<file path="config.mk">
export PLATFORM = ihp-sg13g2
export DESIGN_NAME = mem_byte_seq_flat
export DESIGN_NICKNAME = d
export VERILOG_FILES = /design/src/rtl/mem_pkg.sv /design/src/rtl/mem_byte_seq_if.sv /design/src/rtl/mem_byte_lane.sv /design/src/rtl/mem_byte_seq.sv /design/src/flat_wrapper.sv
export SDC_FILE = /design/constraint.sdc
export NUM_CORES = 1
export LEC_CHECK = 0
export BUFFER_PORTS_ARGS = -buffer_cell sg13g2_buf_2
export CAP_MARGIN = 40
export CORE_ASPECT_RATIO = 1.25
export CORE_MARGIN = 18
export CORE_UTILIZATION = 30
export DETAILED_ROUTE_END_ITERATION = 6
export RECOVER_POWER = 100
export SLEW_MARGIN = 20
export SYNTH_ARGS = -nofsm -noshare
export SYNTH_HDL_FRONTEND = slang
export SYNTH_SLANG_ARGS = --single-unit
</file>
<file path="constraint.sdc">
create_clock -name clk -period 3.1 [get_ports clk]
set_input_delay 0.31 -clock clk [delete_from_list [all_inputs] [get_ports clk]]
set_output_delay 0.31 -clock clk [all_outputs]
set_load 0.05 [all_outputs]
</file>
<file path="src/rtl/mem_pkg.sv">
// mem_pkg: shared definitions for the byte-serial SRAM access sequencers.
// Holds the request size encodings, the sequencer FSM state type and the
// helpers that turn a request size into a byte count and an aligned base.
// No ports; imported with "import mem_pkg::*;".
package mem_pkg;

  // Request size encodings; 2'b11 is treated exactly like a word.
  localparam logic [1:0] SZ_BYTE = 2'b00;
  localparam logic [1:0] SZ_HALF = 2'b01;
  localparam logic [1:0] SZ_WORD = 2'b10;

  typedef enum logic [1:0] {
    IDLE   = 2'd0,
    ACCESS = 2'd1,
    DRAIN  = 2'd2,
    DONE   = 2'd3
  } state_t;

  // Number of SRAM byte accesses a request of the given size needs.
  function automatic logic [2:0] byte_count(input logic [1:0] size);
    case (size)
      SZ_BYTE: byte_count = 3'd1;
      SZ_HALF: byte_count = 3'd2;
      default: byte_count = 3'd4;
    endcase
  endfunction

  // Clears the low address bits a half/word access cannot use.
  function automatic logic [7:0] align_base(input logic [1:0] size,
                                            input logic [7:0] addr);
    case (size)
      SZ_BYTE: align_base = addr;
      SZ_HALF: align_base = {addr[7:1], 1'b0};
      default: align_base = {addr[7:2], 2'b00};
    endcase
  endfunction

endpackage

</file>
<file path="src/rtl/mem_byte_seq_if.sv">
// mem_byte_seq_if: request/response handshake between the load/store stage
// (master) and the byte sequencer (slave).
//   req_valid/req_ready  request handshake
//   req_we               1 = store, 0 = load
//   req_size             SZ_BYTE / SZ_HALF / SZ_WORD (11 = word)
//   req_addr             byte address
//   req_wdata            store data, right-aligned
//   resp_valid           one-cycle completion pulse, no backpressure
//   resp_rdata           load data, right-aligned, zero-extended
//   resp_err             misaligned request flag
interface mem_byte_seq_if;
  logic        req_valid;
  logic        req_ready;
  logic        req_we;
  logic [1:0]  req_size;
  logic [7:0]  req_addr;
  logic [31:0] req_wdata;
  logic        resp_valid;
  logic [31:0] resp_rdata;
  logic        resp_err;

  modport master (
    output req_valid, req_we, req_size, req_addr, req_wdata,
    input  req_ready, resp_valid, resp_rdata, resp_err
  );

  modport slave (
    input  req_valid, req_we, req_size, req_addr, req_wdata,
    output req_ready, resp_valid, resp_rdata, resp_err
  );
endinterface

</file>
<file path="src/rtl/mem_byte_lane.sv">
// mem_byte_lane: combinational byte-lane selector for big-endian serial
// access. Given a request size, the access index k and right-aligned store
// data, returns the store byte for access k (MSB first) and the byte count.
//   size        request size encoding
//   k           access index, 0..N-1
//   wdata       right-aligned store data
//   store_byte  wdata byte to write on access k
//   n           number of byte accesses (1, 2 or 4)
module mem_byte_lane
  import mem_pkg::*;
(
  input  logic [1:0]  size,
  input  logic [1:0]  k,
  input  logic [31:0] wdata,
  output logic [7:0]  store_byte,
  output logic [2:0]  n
);

  logic [1:0] idx;

  // Access k carries byte N-1-k of the right-aligned data, so the most
  // significant byte of the operand goes out first.
  always_comb begin
    n = byte_count(size);
    case (size)
      SZ_BYTE: idx = 2'd0;
      SZ_HALF: idx = 2'd1 - k;
      default: idx = 2'd3 - k;
    endcase
    store_byte = wdata[{idx, 3'b000} +: 8];
  end

endmodule

</file>
<file path="src/rtl/mem_byte_seq.sv">
// mem_byte_seq: sequencer between the load/store stage and the byte-wide
// port of the shared 256-byte SRAM. A byte/half/word request is issued as
// 1/2/4 sequential byte accesses, big-endian (offset 0 = bits 31:24); load
// bytes are gathered into one right-aligned, zero-extended response.
//   clk      rising-edge clock, shared with the SRAM
//   rst      asynchronous active-high reset; aborts any transfer in flight
//   bus      mem_byte_seq_if.slave request/response handshake
//   rw_addr  SRAM byte address
//   w        SRAM write byte
//   w_en     SRAM byte write enable
//   r        SRAM read byte, valid the cycle after rw_addr
// Build option: define ALIGN_CHECK_EN to reject misaligned half/word
// requests with resp_err instead of silently aligning them.
module mem_byte_seq
  import mem_pkg::*;
(
  input  logic           clk,
  input  logic           rst,
  mem_byte_seq_if.slave  bus,
  output logic [7:0]     rw_addr,
  output logic [7:0]     w,
  output logic           w_en,
  input  logic [7:0]     r
);

  state_t      state;
  logic        we_q;
  logic [1:0]  size_q;
  logic [7:0]  base_q;
  logic [31:0] wdata_q;
  logic [1:0]  k_q;
  logic [23:0] acc_q;

  logic        req_ready_q;
  logic        resp_valid_q;
  logic [31:0] resp_rdata_q;
  logic        resp_err_q;

  logic [1:0]  lane_size;
  logic [1:0]  lane_k;
  logic [31:0] lane_wdata;
  logic [7:0]  lane_byte;
  logic [2:0]  lane_n;
  logic        last;
  logic        misaligned;
  logic [7:0]  base;

  assign bus.req_ready  = req_ready_q;
  assign bus.resp_valid = resp_valid_q;
  assign bus.resp_rdata = resp_rdata_q;
  assign bus.resp_err   = resp_err_q;

`ifdef ALIGN_CHECK_EN
  assign misaligned = ((bus.req_size == SZ_HALF) && bus.req_addr[0]) ||
                      (bus.req_size[1] && (bus.req_addr[1:0] != 2'b00));
`else
  assign misaligned = 1'b0;
`endif

  assign base = align_base(bus.req_size, bus.req_addr);

  // Outputs are registered, so the lane selector looks one access ahead:
  // in IDLE it sees the incoming request at k=0, in ACCESS the latched
  // request at k+1.
  always_comb begin
    lane_size  = size_q;
    lane_k     = k_q + 2'd1;
    lane_wdata = wdata_q;
    if (state == IDLE) begin
      lane_size  = bus.req_size;
      lane_k     = 2'd0;
      lane_wdata = bus.req_wdata;
    end
  end

  mem_byte_lane u_lane (
    .size       (lane_size),
    .k          (lane_k),
    .wdata      (lane_wdata),
    .store_byte (lane_byte),
    .n          (lane_n)
  );

  assign last = ({1'b0, k_q} == (lane_n - 3'd1));

  // Read data trails the address by one cycle: during ACCESS with k>0 the
  // byte for k-1 is on r, and DRAIN catches the final byte.
  always_ff @(posedge clk or posedge rst) begin
    if (rst) begin
      state        <= IDLE;
      we_q         <= 1'b0;
      size_q       <= SZ_BYTE;
      base_q       <= 8'h00;
      wdata_q      <= 32'h0;
      k_q          <= 2'd0;
      acc_q        <= 24'h0;
      req_ready_q  <= 1'b1;
      resp_valid_q <= 1'b0;
      resp_rdata_q <= 32'h0;
      resp_err_q   <= 1'b0;
      rw_addr      <= 8'h00;
      w            <= 8'h00;
      w_en         <= 1'b0;
    end else begin
      resp_valid_q <= 1'b0;
      case (state)
        IDLE: begin
          if (bus.req_valid) begin
            req_ready_q <= 1'b0;
            if (misaligned) begin
              state        <= DONE;
              resp_valid_q <= 1'b1;
              resp_rdata_q <= 32'h0;
              resp_err_q   <= 1'b1;
            end else begin
              state   <= ACCESS;
              we_q    <= bus.req_we;
              size_q  <= bus.req_size;
              base_q  <= base;
              wdata_q <= bus.req_wdata;
              k_q     <= 2'd0;
              acc_q   <= 24'h0;
              rw_addr <= base;
              w       <= bus.req_we ? lane_byte : 8'h00;
              w_en    <= bus.req_we;
            end
          end
        end
        ACCESS: begin
          if (k_q != 2'd0) begin
            acc_q <= {acc_q[15:0], r};
          end
          if (last) begin
            rw_addr <= 8'h00;
            w       <= 8'h00;
            w_en    <= 1'b0;
            if (we_q) begin
              state        <= DONE;
              resp_valid_q <= 1'b1;
              resp_rdata_q <= 32'h0;
              resp_err_q   <= 1'b0;
            end else begin
              state <= DRAIN;
            end
          end else begin
            k_q     <= k_q + 2'd1;
            rw_addr <= base_q + {6'b000000, lane_k};
            w       <= we_q ? lane_byte : 8'h00;
          end
        end
        DRAIN: begin
          state        <= DONE;
          resp_valid_q <= 1'b1;
          resp_rdata_q <= {acc_q, r};
          resp_err_q   <= 1'b0;
        end
        DONE: begin
          state       <= IDLE;
          req_ready_q <= 1'b1;
        end
        default: begin
          state       <= IDLE;
          req_ready_q <= 1'b1;
        end
      endcase
    end
  end

endmodule
</file>
<file path="src/flat_wrapper.sv">
// flat-port wrapper written by rule: the top's interface ports become plain ports
module mem_byte_seq_flat import mem_pkg::*;
  (clk, rst, rw_addr, w, w_en, r, bus_req_valid, bus_req_we, bus_req_size, bus_req_addr, bus_req_wdata, bus_req_ready, bus_resp_valid, bus_resp_rdata, bus_resp_err);
  mem_byte_seq_if bus_i ();
  input  logic clk;
  input  logic rst;
  output logic [7:0] rw_addr;
  output logic [7:0] w;
  output logic w_en;
  input  logic [7:0] r;
  input wire logic [$bits(bus_i.req_valid)-1:0] bus_req_valid;
  input wire logic [$bits(bus_i.req_we)-1:0] bus_req_we;
  input wire logic [$bits(bus_i.req_size)-1:0] bus_req_size;
  input wire logic [$bits(bus_i.req_addr)-1:0] bus_req_addr;
  input wire logic [$bits(bus_i.req_wdata)-1:0] bus_req_wdata;
  output wire logic [$bits(bus_i.req_ready)-1:0] bus_req_ready;
  output wire logic [$bits(bus_i.resp_valid)-1:0] bus_resp_valid;
  output wire logic [$bits(bus_i.resp_rdata)-1:0] bus_resp_rdata;
  output wire logic [$bits(bus_i.resp_err)-1:0] bus_resp_err;
  assign bus_i.req_valid = bus_req_valid;
  assign bus_i.req_we = bus_req_we;
  assign bus_i.req_size = bus_req_size;
  assign bus_i.req_addr = bus_req_addr;
  assign bus_i.req_wdata = bus_req_wdata;
  assign bus_req_ready = bus_i.req_ready;
  assign bus_resp_valid = bus_i.resp_valid;
  assign bus_resp_rdata = bus_i.resp_rdata;
  assign bus_resp_err = bus_i.resp_err;
  mem_byte_seq u_core (.clk(clk), .rst(rst), .bus(bus_i), .rw_addr(rw_addr), .w(w), .w_en(w_en), .r(r));
endmodule
</file>
==> results of run 1 <==
metal layers:
metal   wire [um]  global-route usage (%)
Metal2      10700                    14.3
Metal3       9980                    9.67
Metal4        460                       0
Metal5          0                       0
per-stage QoR:
stage | power, W | setup WS, ns | cell area (sq um)
floorplan | 0.00500 | 0.493 | 10400
global placement | 0.00552 | 1.33 | 11400
detailed placement | 0.00554 | 1.31 | 11400
CTS | 0.00769 | 1.34 | 12900
global route | 0.00796 | 0.954 | 12800
finish | 0.00758 | 1.14 | 12800
logic make-up after synthesis:
| group | count (synthesis) |
|---|---|
| compound gates | 134 |
| xor+xnor | 13 |
| buf+inv | 52 |
| flops | 122 |
| mux | 47 |
| other cells | 1 |
| simple gates | 174 |
path summary, 6_finish.rpt:
check                      cells past startpoint                         to               from  slack [ns]
min in group asynchronous                      2   u_core.bus.resp_rdata[7]                rst        0.29
max                                            9  u_core.bus.resp_rdata[26]    u_core.state[0]        1.14
min                                            2         u_core.wdata_q[23]  bus_req_wdata[23]        0.13
max reg2reg                                    9  u_core.bus.resp_rdata[26]    u_core.state[0]        1.14
min reg2reg                                    2           u_core.acc_q[18]   u_core.acc_q[18]        0.28
max in group asynchronous                      5          u_core.rw_addr[5]                rst        2.04
final cells by class:
cell class	instances	area, sq um
fill	2123	21100
multi-input combinational	368	3950
timing repair buffer	161	1260
clock inverter	6	32.7
clock buffer	49	1500
tie	1	7.26
inverter	11	59.9
sequential	122	5980
sequential cells by signal, summed over array words and instances, names as in the netlist:
name	count
u_core.base_q	8
u_core.rw_addr	8
u_core.w	8
u_core.bus.req_ready	1
u_core.wdata_q	32
u_core.bus.resp_valid	1
u_core.k_q	2
u_core.w_en	1
u_core.state	2
u_core.we_q	1
u_core.size_q	2
u_core.acc_q	24
u_core.bus.resp_rdata	32
power by group through the flow:
stage	Sequential, W	Combinational, W	Clock, W
floorplan	0.00363	0.00136	0
global placement	0.00335	0.00217	0
detailed placement	0.00336	0.00218	0
CTS	0.00335	0.00219	0.00215
global route	0.00339	0.00233	0.00224
finish	0.00333	0.00212	0.00213
cell usage after synthesis (all sizes together) (3+ instances only):
cell    instances
nor2b           7
mux4            4
nor2           34
xor2            5
nor3            9
a21oi          18
a22oi          12
mux2           43
a221oi         10
inv            11
nand2b          3
buf            41
o21ai          57
xnor2           8
a21o           37
nand2          71
nand3          10
and2           35
dfrbpq        122
==> results_dict.tcl, run 1 <==
set metrics [dict create \
    outcome "finished with violations" \
    violations "max-fanout violations" \
    power_density_nw_per_um2 593 \
    hold_path.class "in2reg" \
    synthXorXnorAreaFrac_pct 1.81 \
    clock-sinks 122 \
    critical_path_class "reg2reg" \
    finalHoldViolCount 0 \
    hpwl_um 16400 \
    vias 4364 \
    gp_congestion 0.526 \
    viasPerCell 6.08 \
    synth_compound_area_share_pct 13.8 \
    share_comb_of_total_power_pct 28.0 \
    drt-initial-drc-count 198 \
    final-setup-viol-count 0 \
    path_common_cell "buf_1" \
    p_int_w 0.00542 \
    grt_pass1_vias 4749 \
    slowest_stage "nor4_1" \
    synth_cell_types 30 \
    yosys-top-cells-area "dfrbpq_1 (57%), mux2_1 (7.5%), o21ai_1 (5.0%), nand2_1 (4.9%), a21o_1 (4.4%)" \
    worst_path_dominant_cell_family "compound AO/OA/AOI/OAI gates" \
    ios 106 \
    swShare_pct 28.6 \
    seq_area_frac_synth_pct 57.3 \
    pwr-share-clk_pct 28.1 \
    synth_comb_area_leader "compound AO/OA/AOI/OAI gates" \
    start_util_pct 30.7 \
    syn_avg_cell_area_sq_um 19.2 \
    fp.dieW_um 203 \
    syn-instance-count 543 \
    vdd_drop_max_v 0.00680 \
    io_buffers 104 \
    worstMarginPinSlew_ns 0.627 \
    synth-main-ff-cell "dfrbpq_1" \
    taps 0 \
    instances_no_fill 718 \
    drt_drc_violations_left 0 \
    final_core_util_pct 37.7 \
    clk_path_buf_depth 3 \
    rsz0062_at_grt "no" \
    totalWireLength_um 21100 \
    wl_per_cell_um 29.4 \
    drtPass1Iterations 4 \
    max_stage_delay_ns 0.25 \
    p_leak_nw 1400 \
    core_sq_um 33900 \
    end_kind "register" \
    postCtsResizedCells 0 \
    cts_tree "built" \
    cp_cell_sequence "buf_1 > nor4_1 > a21o_1 > xnor2_1 > and2_1 > a21oi_1 > buf_1 > buf_1 > a21o_1" \
    fanout_violations 1 \
    cap_violations 0 \
    final_common_cell "dfrbpq_1" \
    synthMuxAreaShare_pct 8.95 \
    synth_simple_gate_area_share_pct 13.5 \
    cts.reportedPaths.clkPinSlew_ns 0.02 \
    netlist_area_sq_um 10400 \
    synth_nets 597 \
    slew_viol_final 0 \
    yosys_warnings 1 \
    num_rows 54 \
    insertion_delay_ns 0.37 \
    cts_root_buf "buf_8" \
    synth_seq_cells 122 \
    finalHoldWorstSlack_ns 0.130 \
    min_period_ns 1.96 \
    setup_tns_ns 0 \
    grt_max_degree 17 \
    clock-skew-final_ns 0.00946 \
    maxSlewHeadroom_pct 75.0 \
    fin_crit_sh_pct 63.1 \
    area_growth_pct 22.8 \
    ant_nets 0 \
    place_inst 663 \
    antenna_cells 0 \
    antenna_found_initial 0 \
    cp_num_buf_inv 3 \
    gr-total-overflow 0 \
    cts_setup_buffers 0 \
    die_h_um 244 \
    die_area_sq_um 49500 \
    startpoint_type "register" \
    p_seq_share_pct 44.0 \
    p_sw_w 0.00217 \
    yosysTopAreaCellShare_pct 57.3 \
    layout_common_cells "dfrbpq_1 (122), buf_1 (108), nand2_1 (71)" \
    final_nets 768 \
    fmax_mhz 511 \
    htreeDepth 5 \
    cp.arrival_ns 2.20 \
    synth_area_leader_cell "dfrbpq_1" \
    grt_use_total_pct 5.86 \
    grt_pass1_wl_um 32400 \
    critPathMaxFanout 8 \
    drive_above_1_share_pct 14.5 \
    worstPathRequired_ns 3.35 \
    hold_buffers 0 \
    cts_made_buffers 49 \
]
Note: power is estimated with default switching activity, not from simulation.
==> run 2, diff against run 1 <==
==> constraint.sdc (replaced) <==
create_clock -name clk -period 1.6 [get_ports clk]
set_input_delay 0.16 -clock clk [delete_from_list [all_inputs] [get_ports clk]]
set_output_delay 0.16 -clock clk [all_outputs]
set_load 0.05 [all_outputs]
==> results_dict.tcl, run 2 (same netlist as run 1, synthesis figures left out) <==
set metrics [dict create \
    setup_slack_ns 0.0920 \
    clock-sinks 122 \
    gp_congestion 0.532 \
    antenna_found_initial 0 \
    cp_num_buf_inv 1 \
    slew_viol_final 0 \
    min_path_cells 3 \
    setup_tns_ns 0 \
    startpoint_type "register" \
    crit_cells 7 \
    p_sw_w 0.00430 \
    taps 0 \
    timing.rr.end "u_core.bus.resp_rdata[23]" \
    grt_pass1_vias 4906 \
    gr-total-overflow 0 \
    io_buffers 104 \
    critPathLaunch "u_core.state[1]" \
    num_rows 54 \
    critical_path_class "reg2reg" \
    fin_crit_sh_pct 94.3 \
    fp.dieW_um 203 \
    wl_per_cell_um 28.6 \
    cts_root_buf "buf_8" \
    grt_max_degree 17 \
    core_sq_um 33900 \
    outcome "finished with violations" \
    maxSlewHeadroom_pct 88.4 \
    hold_end "u_core.state[0]" \
    cts_tree "built" \
    antenna_cells 0 \
    die_area_sq_um 49500 \
    area_growth_pct 32.3 \
    die_h_um 244 \
    insertion_delay_ns 0.37 \
    grt_pass1_wl_um 34200 \
    final-setup-viol-count 0 \
    min_from "bus_req_valid" \
    instances_no_fill 787 \
    pre_cts_ws_ns 0.0386 \
    slowest_stage "dfrbpq_1" \
    vdd_drop_max_v 0.00868 \
    power_density_nw_per_um2 1080 \
    cts_made_buffers 49 \
    worstMarginPinSlew_ns 0.292 \
    min_period_ns 1.51 \
    ant_nets 0 \
    max_stage_delay_ns 0.29 \
    clk_path_buf_depth 3 \
    layout_common_cells "buf_1 (124), dfrbpq_1 (122), nand2_1 (71)" \
    hpwl_um 16900 \
    reg2reg_depth 7 \
    hold_path.class "in2reg" \
    cap_violations 0 \
    htreeDepth 5 \
    swShare_pct 28.8 \
    fmax_mhz 663 \
    rsz0062_at_grt "no" \
    drt-initial-drc-count 198 \
    start_util_pct 30.7 \
    drt_drc_violations_left 0 \
    final_common_cell "buf_1" \
    p_int_w 0.0106 \
    final_nets 837 \
    violations "max-fanout violations" \
    power.total_w 0.0150 \
    viasPerCell 5.96 \
    finalHoldViolCount 0 \
    fanout_violations 1 \
    cts.reportedPaths.clkPinSlew_ns 0.02 \
    vias 4690 \
    cp_cell_sequence "or2_1 > mux2_1 > xnor2_1 > and2_1 > a21oi_2 > buf_1 > a21o_1" \
    critPathMaxFanout 8 \
    r2r_setup_slack_ns 0.09 \
    p_leak_nw 1360 \
    drive_above_1_share_pct 14.5 \
    worst_path_dominant_cell_family "simple AND/OR/NAND/NOR gates" \
    p_seq_share_pct 43.4 \
    end_kind "register" \
    clock-skew-final_ns 0.00910 \
    place_inst 684 \
    finalHoldWorstSlack_ns 0.0635 \
    totalWireLength_um 22500 \
    r2r_start "u_core.state[1]" \
    grt_use_total_pct 6.17 \
    pwr-share-clk_pct 27.7 \
    cp.arrival_ns 1.76 \
    ios 106 \
    drtPass1Iterations 4 \
    worstPathRequired_ns 1.85 \
    share_comb_of_total_power_pct 28.9 \
]
==> run 2: repair_timing <==
item | in CTS | in global routing
hold endpoints to repair | 49 | 3
setup buffers | 0 | 0
endpoints found under the setup margin | 0 | 27
hold buffers | 45 | 3
resized for setup | 0 | 5
==> run 2: area by class of cell <==
| type | count | area, sq um |
|---|---|---|
| inverters | 11 | 59.9 |
| repair buffers | 230 | 2220 |
| tie cells | 1 | 7.26 |
| clock inverters | 6 | 32.7 |
| multi-input cells | 368 | 3980 |
| fillers | 2068 | 20100 |
| flip-flops and latches | 122 | 5980 |
| clock buffers | 49 | 1500 |
==> run 2: worst max path at each step <==
stage | slack, ns | endpoint
after CTS | 0.04 | u_core.acc_q[4]
final | 0.09 | u_core.bus.resp_rdata[23]
after detailed placement | 0.04 | u_core.acc_q[4]
after floorplan | 0.16 | u_core.acc_q[0]
after global placement | 0.08 | u_core.acc_q[0]
after global routing | 0.01 | u_core.bus.resp_rdata[20]
==> run 2: worst reg2reg max path, stage by stage (launching register included) <==
cell and delay, ns:
dfrbpq_1 0.29, or2_1 0.18, mux2_1 0.19, xnor2_1 0.15, and2_1 0.14, a21oi_2 0.15, buf_1 0.17, a21o_1 0.13
==> run 2: power groups by stage <==
stage | sequential [W] | combinational (W) | clock [W]
6_report | 0.00649 | 0.00432 | 0.00414
5_1_grt | 0.00661 | 0.00472 | 0.00436
4_1_cts | 0.00651 | 0.00443 | 0.00418
3_5_place_dp | 0.00654 | 0.00433 | 0
3_3_place_gp | 0.00652 | 0.00427 | 0
2_1_floorplan | 0.00702 | 0.00264 | 0
==> run 2: layer usage <==
layer	vias to the layer above	track usage, %	wire length, um
Metal5	-	0	0
Metal4	0	0.357	632
Metal3	97	9.36	9690
Metal2	2132	15.8	12200
Metal1	2461	-	-
==> run 2: stage by stage <==
step	utilization (%)	area [sq um]
4_1_cts	40.8	13800
2_1_floorplan	-	10400
3_5_place_dp	34.1	11600
3_3_place_gp	34.0	11500
6_report	40.7	13800
5_1_grt	40.7	13800
==> run 3, diff against run 2 <==
--- a/config.mk
+++ b/config.mk
@@ -5,6 +5,7 @@
 export SDC_FILE = /design/constraint.sdc
 export NUM_CORES = 1
 export LEC_CHECK = 0
+export ABC_CLOCK_PERIOD_IN_PS = 1600
 export BUFFER_PORTS_ARGS = -buffer_cell sg13g2_buf_2
 export CAP_MARGIN = 40
 export CORE_ASPECT_RATIO = 1.25
@@ -12,6 +13,7 @@
 export CORE_UTILIZATION = 30
 export DETAILED_ROUTE_END_ITERATION = 6
 export RECOVER_POWER = 100
+export REMOVE_ABC_BUFFERS = 1
 export SLEW_MARGIN = 20
 export SYNTH_ARGS = -nofsm -noshare
 export SYNTH_HDL_FRONTEND = slang
==> results_dict.tcl, run 3 (same netlist as run 1, synthesis figures left out) <==
set metrics [dict create \
    outcome "finished with violations" \
    violations "max-fanout violations" \
    clock-sinks 122 \
    antenna_found_initial 0 \
    worstPathRequired_ns 1.84 \
    startpoint_type "register" \
    ios 106 \
    die_area_sq_um 49500 \
    min_from "bus_req_addr[0]" \
    io_buffers 104 \
    worstMarginPinSlew_ns 0.394 \
    drt-initial-drc-count 223 \
    ff_latch_area_sq_um 5980 \
    fin_area_sq_um 13800 \
    die_h_um 244 \
    drt_drc_violations_left 0 \
    grt_pass1_wl_um 34300 \
    min_path_cells 3 \
    hold_path.class "in2reg" \
    vias 4640 \
    maxSlewHeadroom_pct 84.3 \
    final_nets 836 \
    finalHoldViolCount 0 \
    final-setup-viol-count 0 \
    drive_above_1_share_pct 15.0 \
    wl_metal3_um 9610 \
    totalWireLength_um 22500 \
    fanout_violations 1 \
    end_kind "register" \
    hold_end "u_core.base_q[0]" \
    num-fill-cells 2039 \
    core_sq_um 33900 \
    gr-total-overflow 0 \
    cts_made_buffers 49 \
    htreeDepth 5 \
    r2r_setup_slack_ns 0.14 \
    insertion_delay_ns 0.37 \
    reg2reg_depth 6 \
    vdd_drop_max_v 0.0268 \
    final_core_util_pct 40.7 \
    p_leak_nw 1370 \
    area_growth_pct 32.2 \
    start_util_pct 30.7 \
    gp_congestion 0.534 \
    critical_path_class "reg2reg" \
    grt_use_total_pct 6.16 \
    fp.dieW_um 203 \
    slew_viol_final 0 \
    power_density_nw_per_um2 1090 \
    antenna_cells 0 \
    grt_max_degree 17 \
    r2r_start "u_core.state[1]" \
    ant_nets 0 \
    hpwl_um 16900 \
    grt_pass1_vias 4870 \
    min_period_ns 1.46 \
    place_area_sq_um 11600 \
    drtPass1Iterations 4 \
    cts.reportedPaths.clkPinSlew_ns 0.02 \
    cap_violations 0 \
    layout_common_cells "buf_1 (122), dfrbpq_1 (122), nand2_1 (71)" \
    fmax_mhz 685 \
    timing.rr.end "u_core.w[4]" \
    cp.arrival_ns 1.70 \
    wl_per_cell_um 28.6 \
    fin_crit_sh_pct 91.3 \
    metal4_length_um 457 \
    cts_tree "built" \
    finalHoldWorstSlack_ns 0.0205 \
    viasPerCell 5.90 \
    setup_tns_ns 0 \
    num_rows 54 \
    clk_path_buf_depth 3 \
    taps 0 \
    critPathMaxFanout 8 \
    wl_metal2_um 12400 \
    multiInputGateArea_sq_um 3980 \
    cts_root_buf "buf_8" \
    clock-skew-final_ns 0.0104 \
]
==> run 3: cell types whose count changed in the layout (fill, tap and decap cells not counted) <==
cell,previous run,this run
a21oi_1,15,16
buf_8,34,36
buf_2,57,59
or2_2,0,1
a21oi_2,3,2
or2_1,2,1
dlygate4sd3_1,48,45
buf_1,124,122
==> run 3: worst max-delay path, stage by stage (launching register included) <==
cell and delay [ns]:
dfrbpq_1 0.24, or2_2 0.21, a21oi_1 0.26, buf_8 0.17
mux4_1 0.23, a221oi_1 0.16, a21oi_1 0.06
==> run 3: cell type report <==
| type | instances | area share, % |
|---|---|---|
| inverters | 11 | 0.434 |
| clock buffers | 49 | 10.9 |
| clock inverters | 6 | 0.237 |
| repair buffers | 229 | 16.2 |
| flip-flops and latches | 122 | 43.4 |
| multi-input cells | 368 | 28.8 |
| tie cells | 1 | 0.0527 |
==> run 3: worst max-delay path by stage <==
stage / depth (start not counted) / slack (ns) / end / startpoint
final: 6 / 0.14 / u_core.w[4] / u_core.state[1]
after global routing: 6 / -0.0003 / u_core.w[3] / u_core.state[1]
after CTS: 7 / 0.02 / u_core.bus.resp_rdata[10] / u_core.state[1]
after detailed placement: 7 / 0.02 / u_core.bus.resp_rdata[10] / u_core.state[1]
after global placement: 7 / 0.09 / u_core.bus.resp_rdata[17] / u_core.state[1]
after floorplan: 5 / -1.61 / u_core.acc_q[0] / u_core.state[0]
==> run 3: report_power, final <==
part	total, W	switching [W]	internal (W)
clock	0.00414	0.00117	0.00297
combinational	0.00438	0.00261	0.00177
sequential	0.00648	0.000513	0.00596
total	0.0150	0.00429	0.0107
==> run 3: per-layer routing <==
layer,GRT usage (%),vias up,share of wire [%]
Metal4,0,0,2.0
Metal5,0,-,0
Metal3,9.26,82,43
Metal2,16.3,2103,55
Metal1,-,2455,-
==> run 3: per-stage QoR <==
| stage | setup WS, ns | total power [W] | std cells |
|---|---|---|---|
| global route | -0.000288 | 0.0157 | 786 |
| CTS | 0.0168 | 0.0151 | 783 |
| global placement | 0.0922 | 0.0108 | 683 |
| floorplan | -1.61 | 0.00945 | 502 |
| detailed placement | 0.0194 | 0.0109 | 683 |
| finish | 0.139 | 0.0150 | 786 |
==> run 3: repair_timing <==
item	CTS	global route
hold buffers	45	0
endpoints found under the hold margin	47	0
setup buffers	0	3
endpoints found under the setup margin	0	55
gates resized for setup	0	5
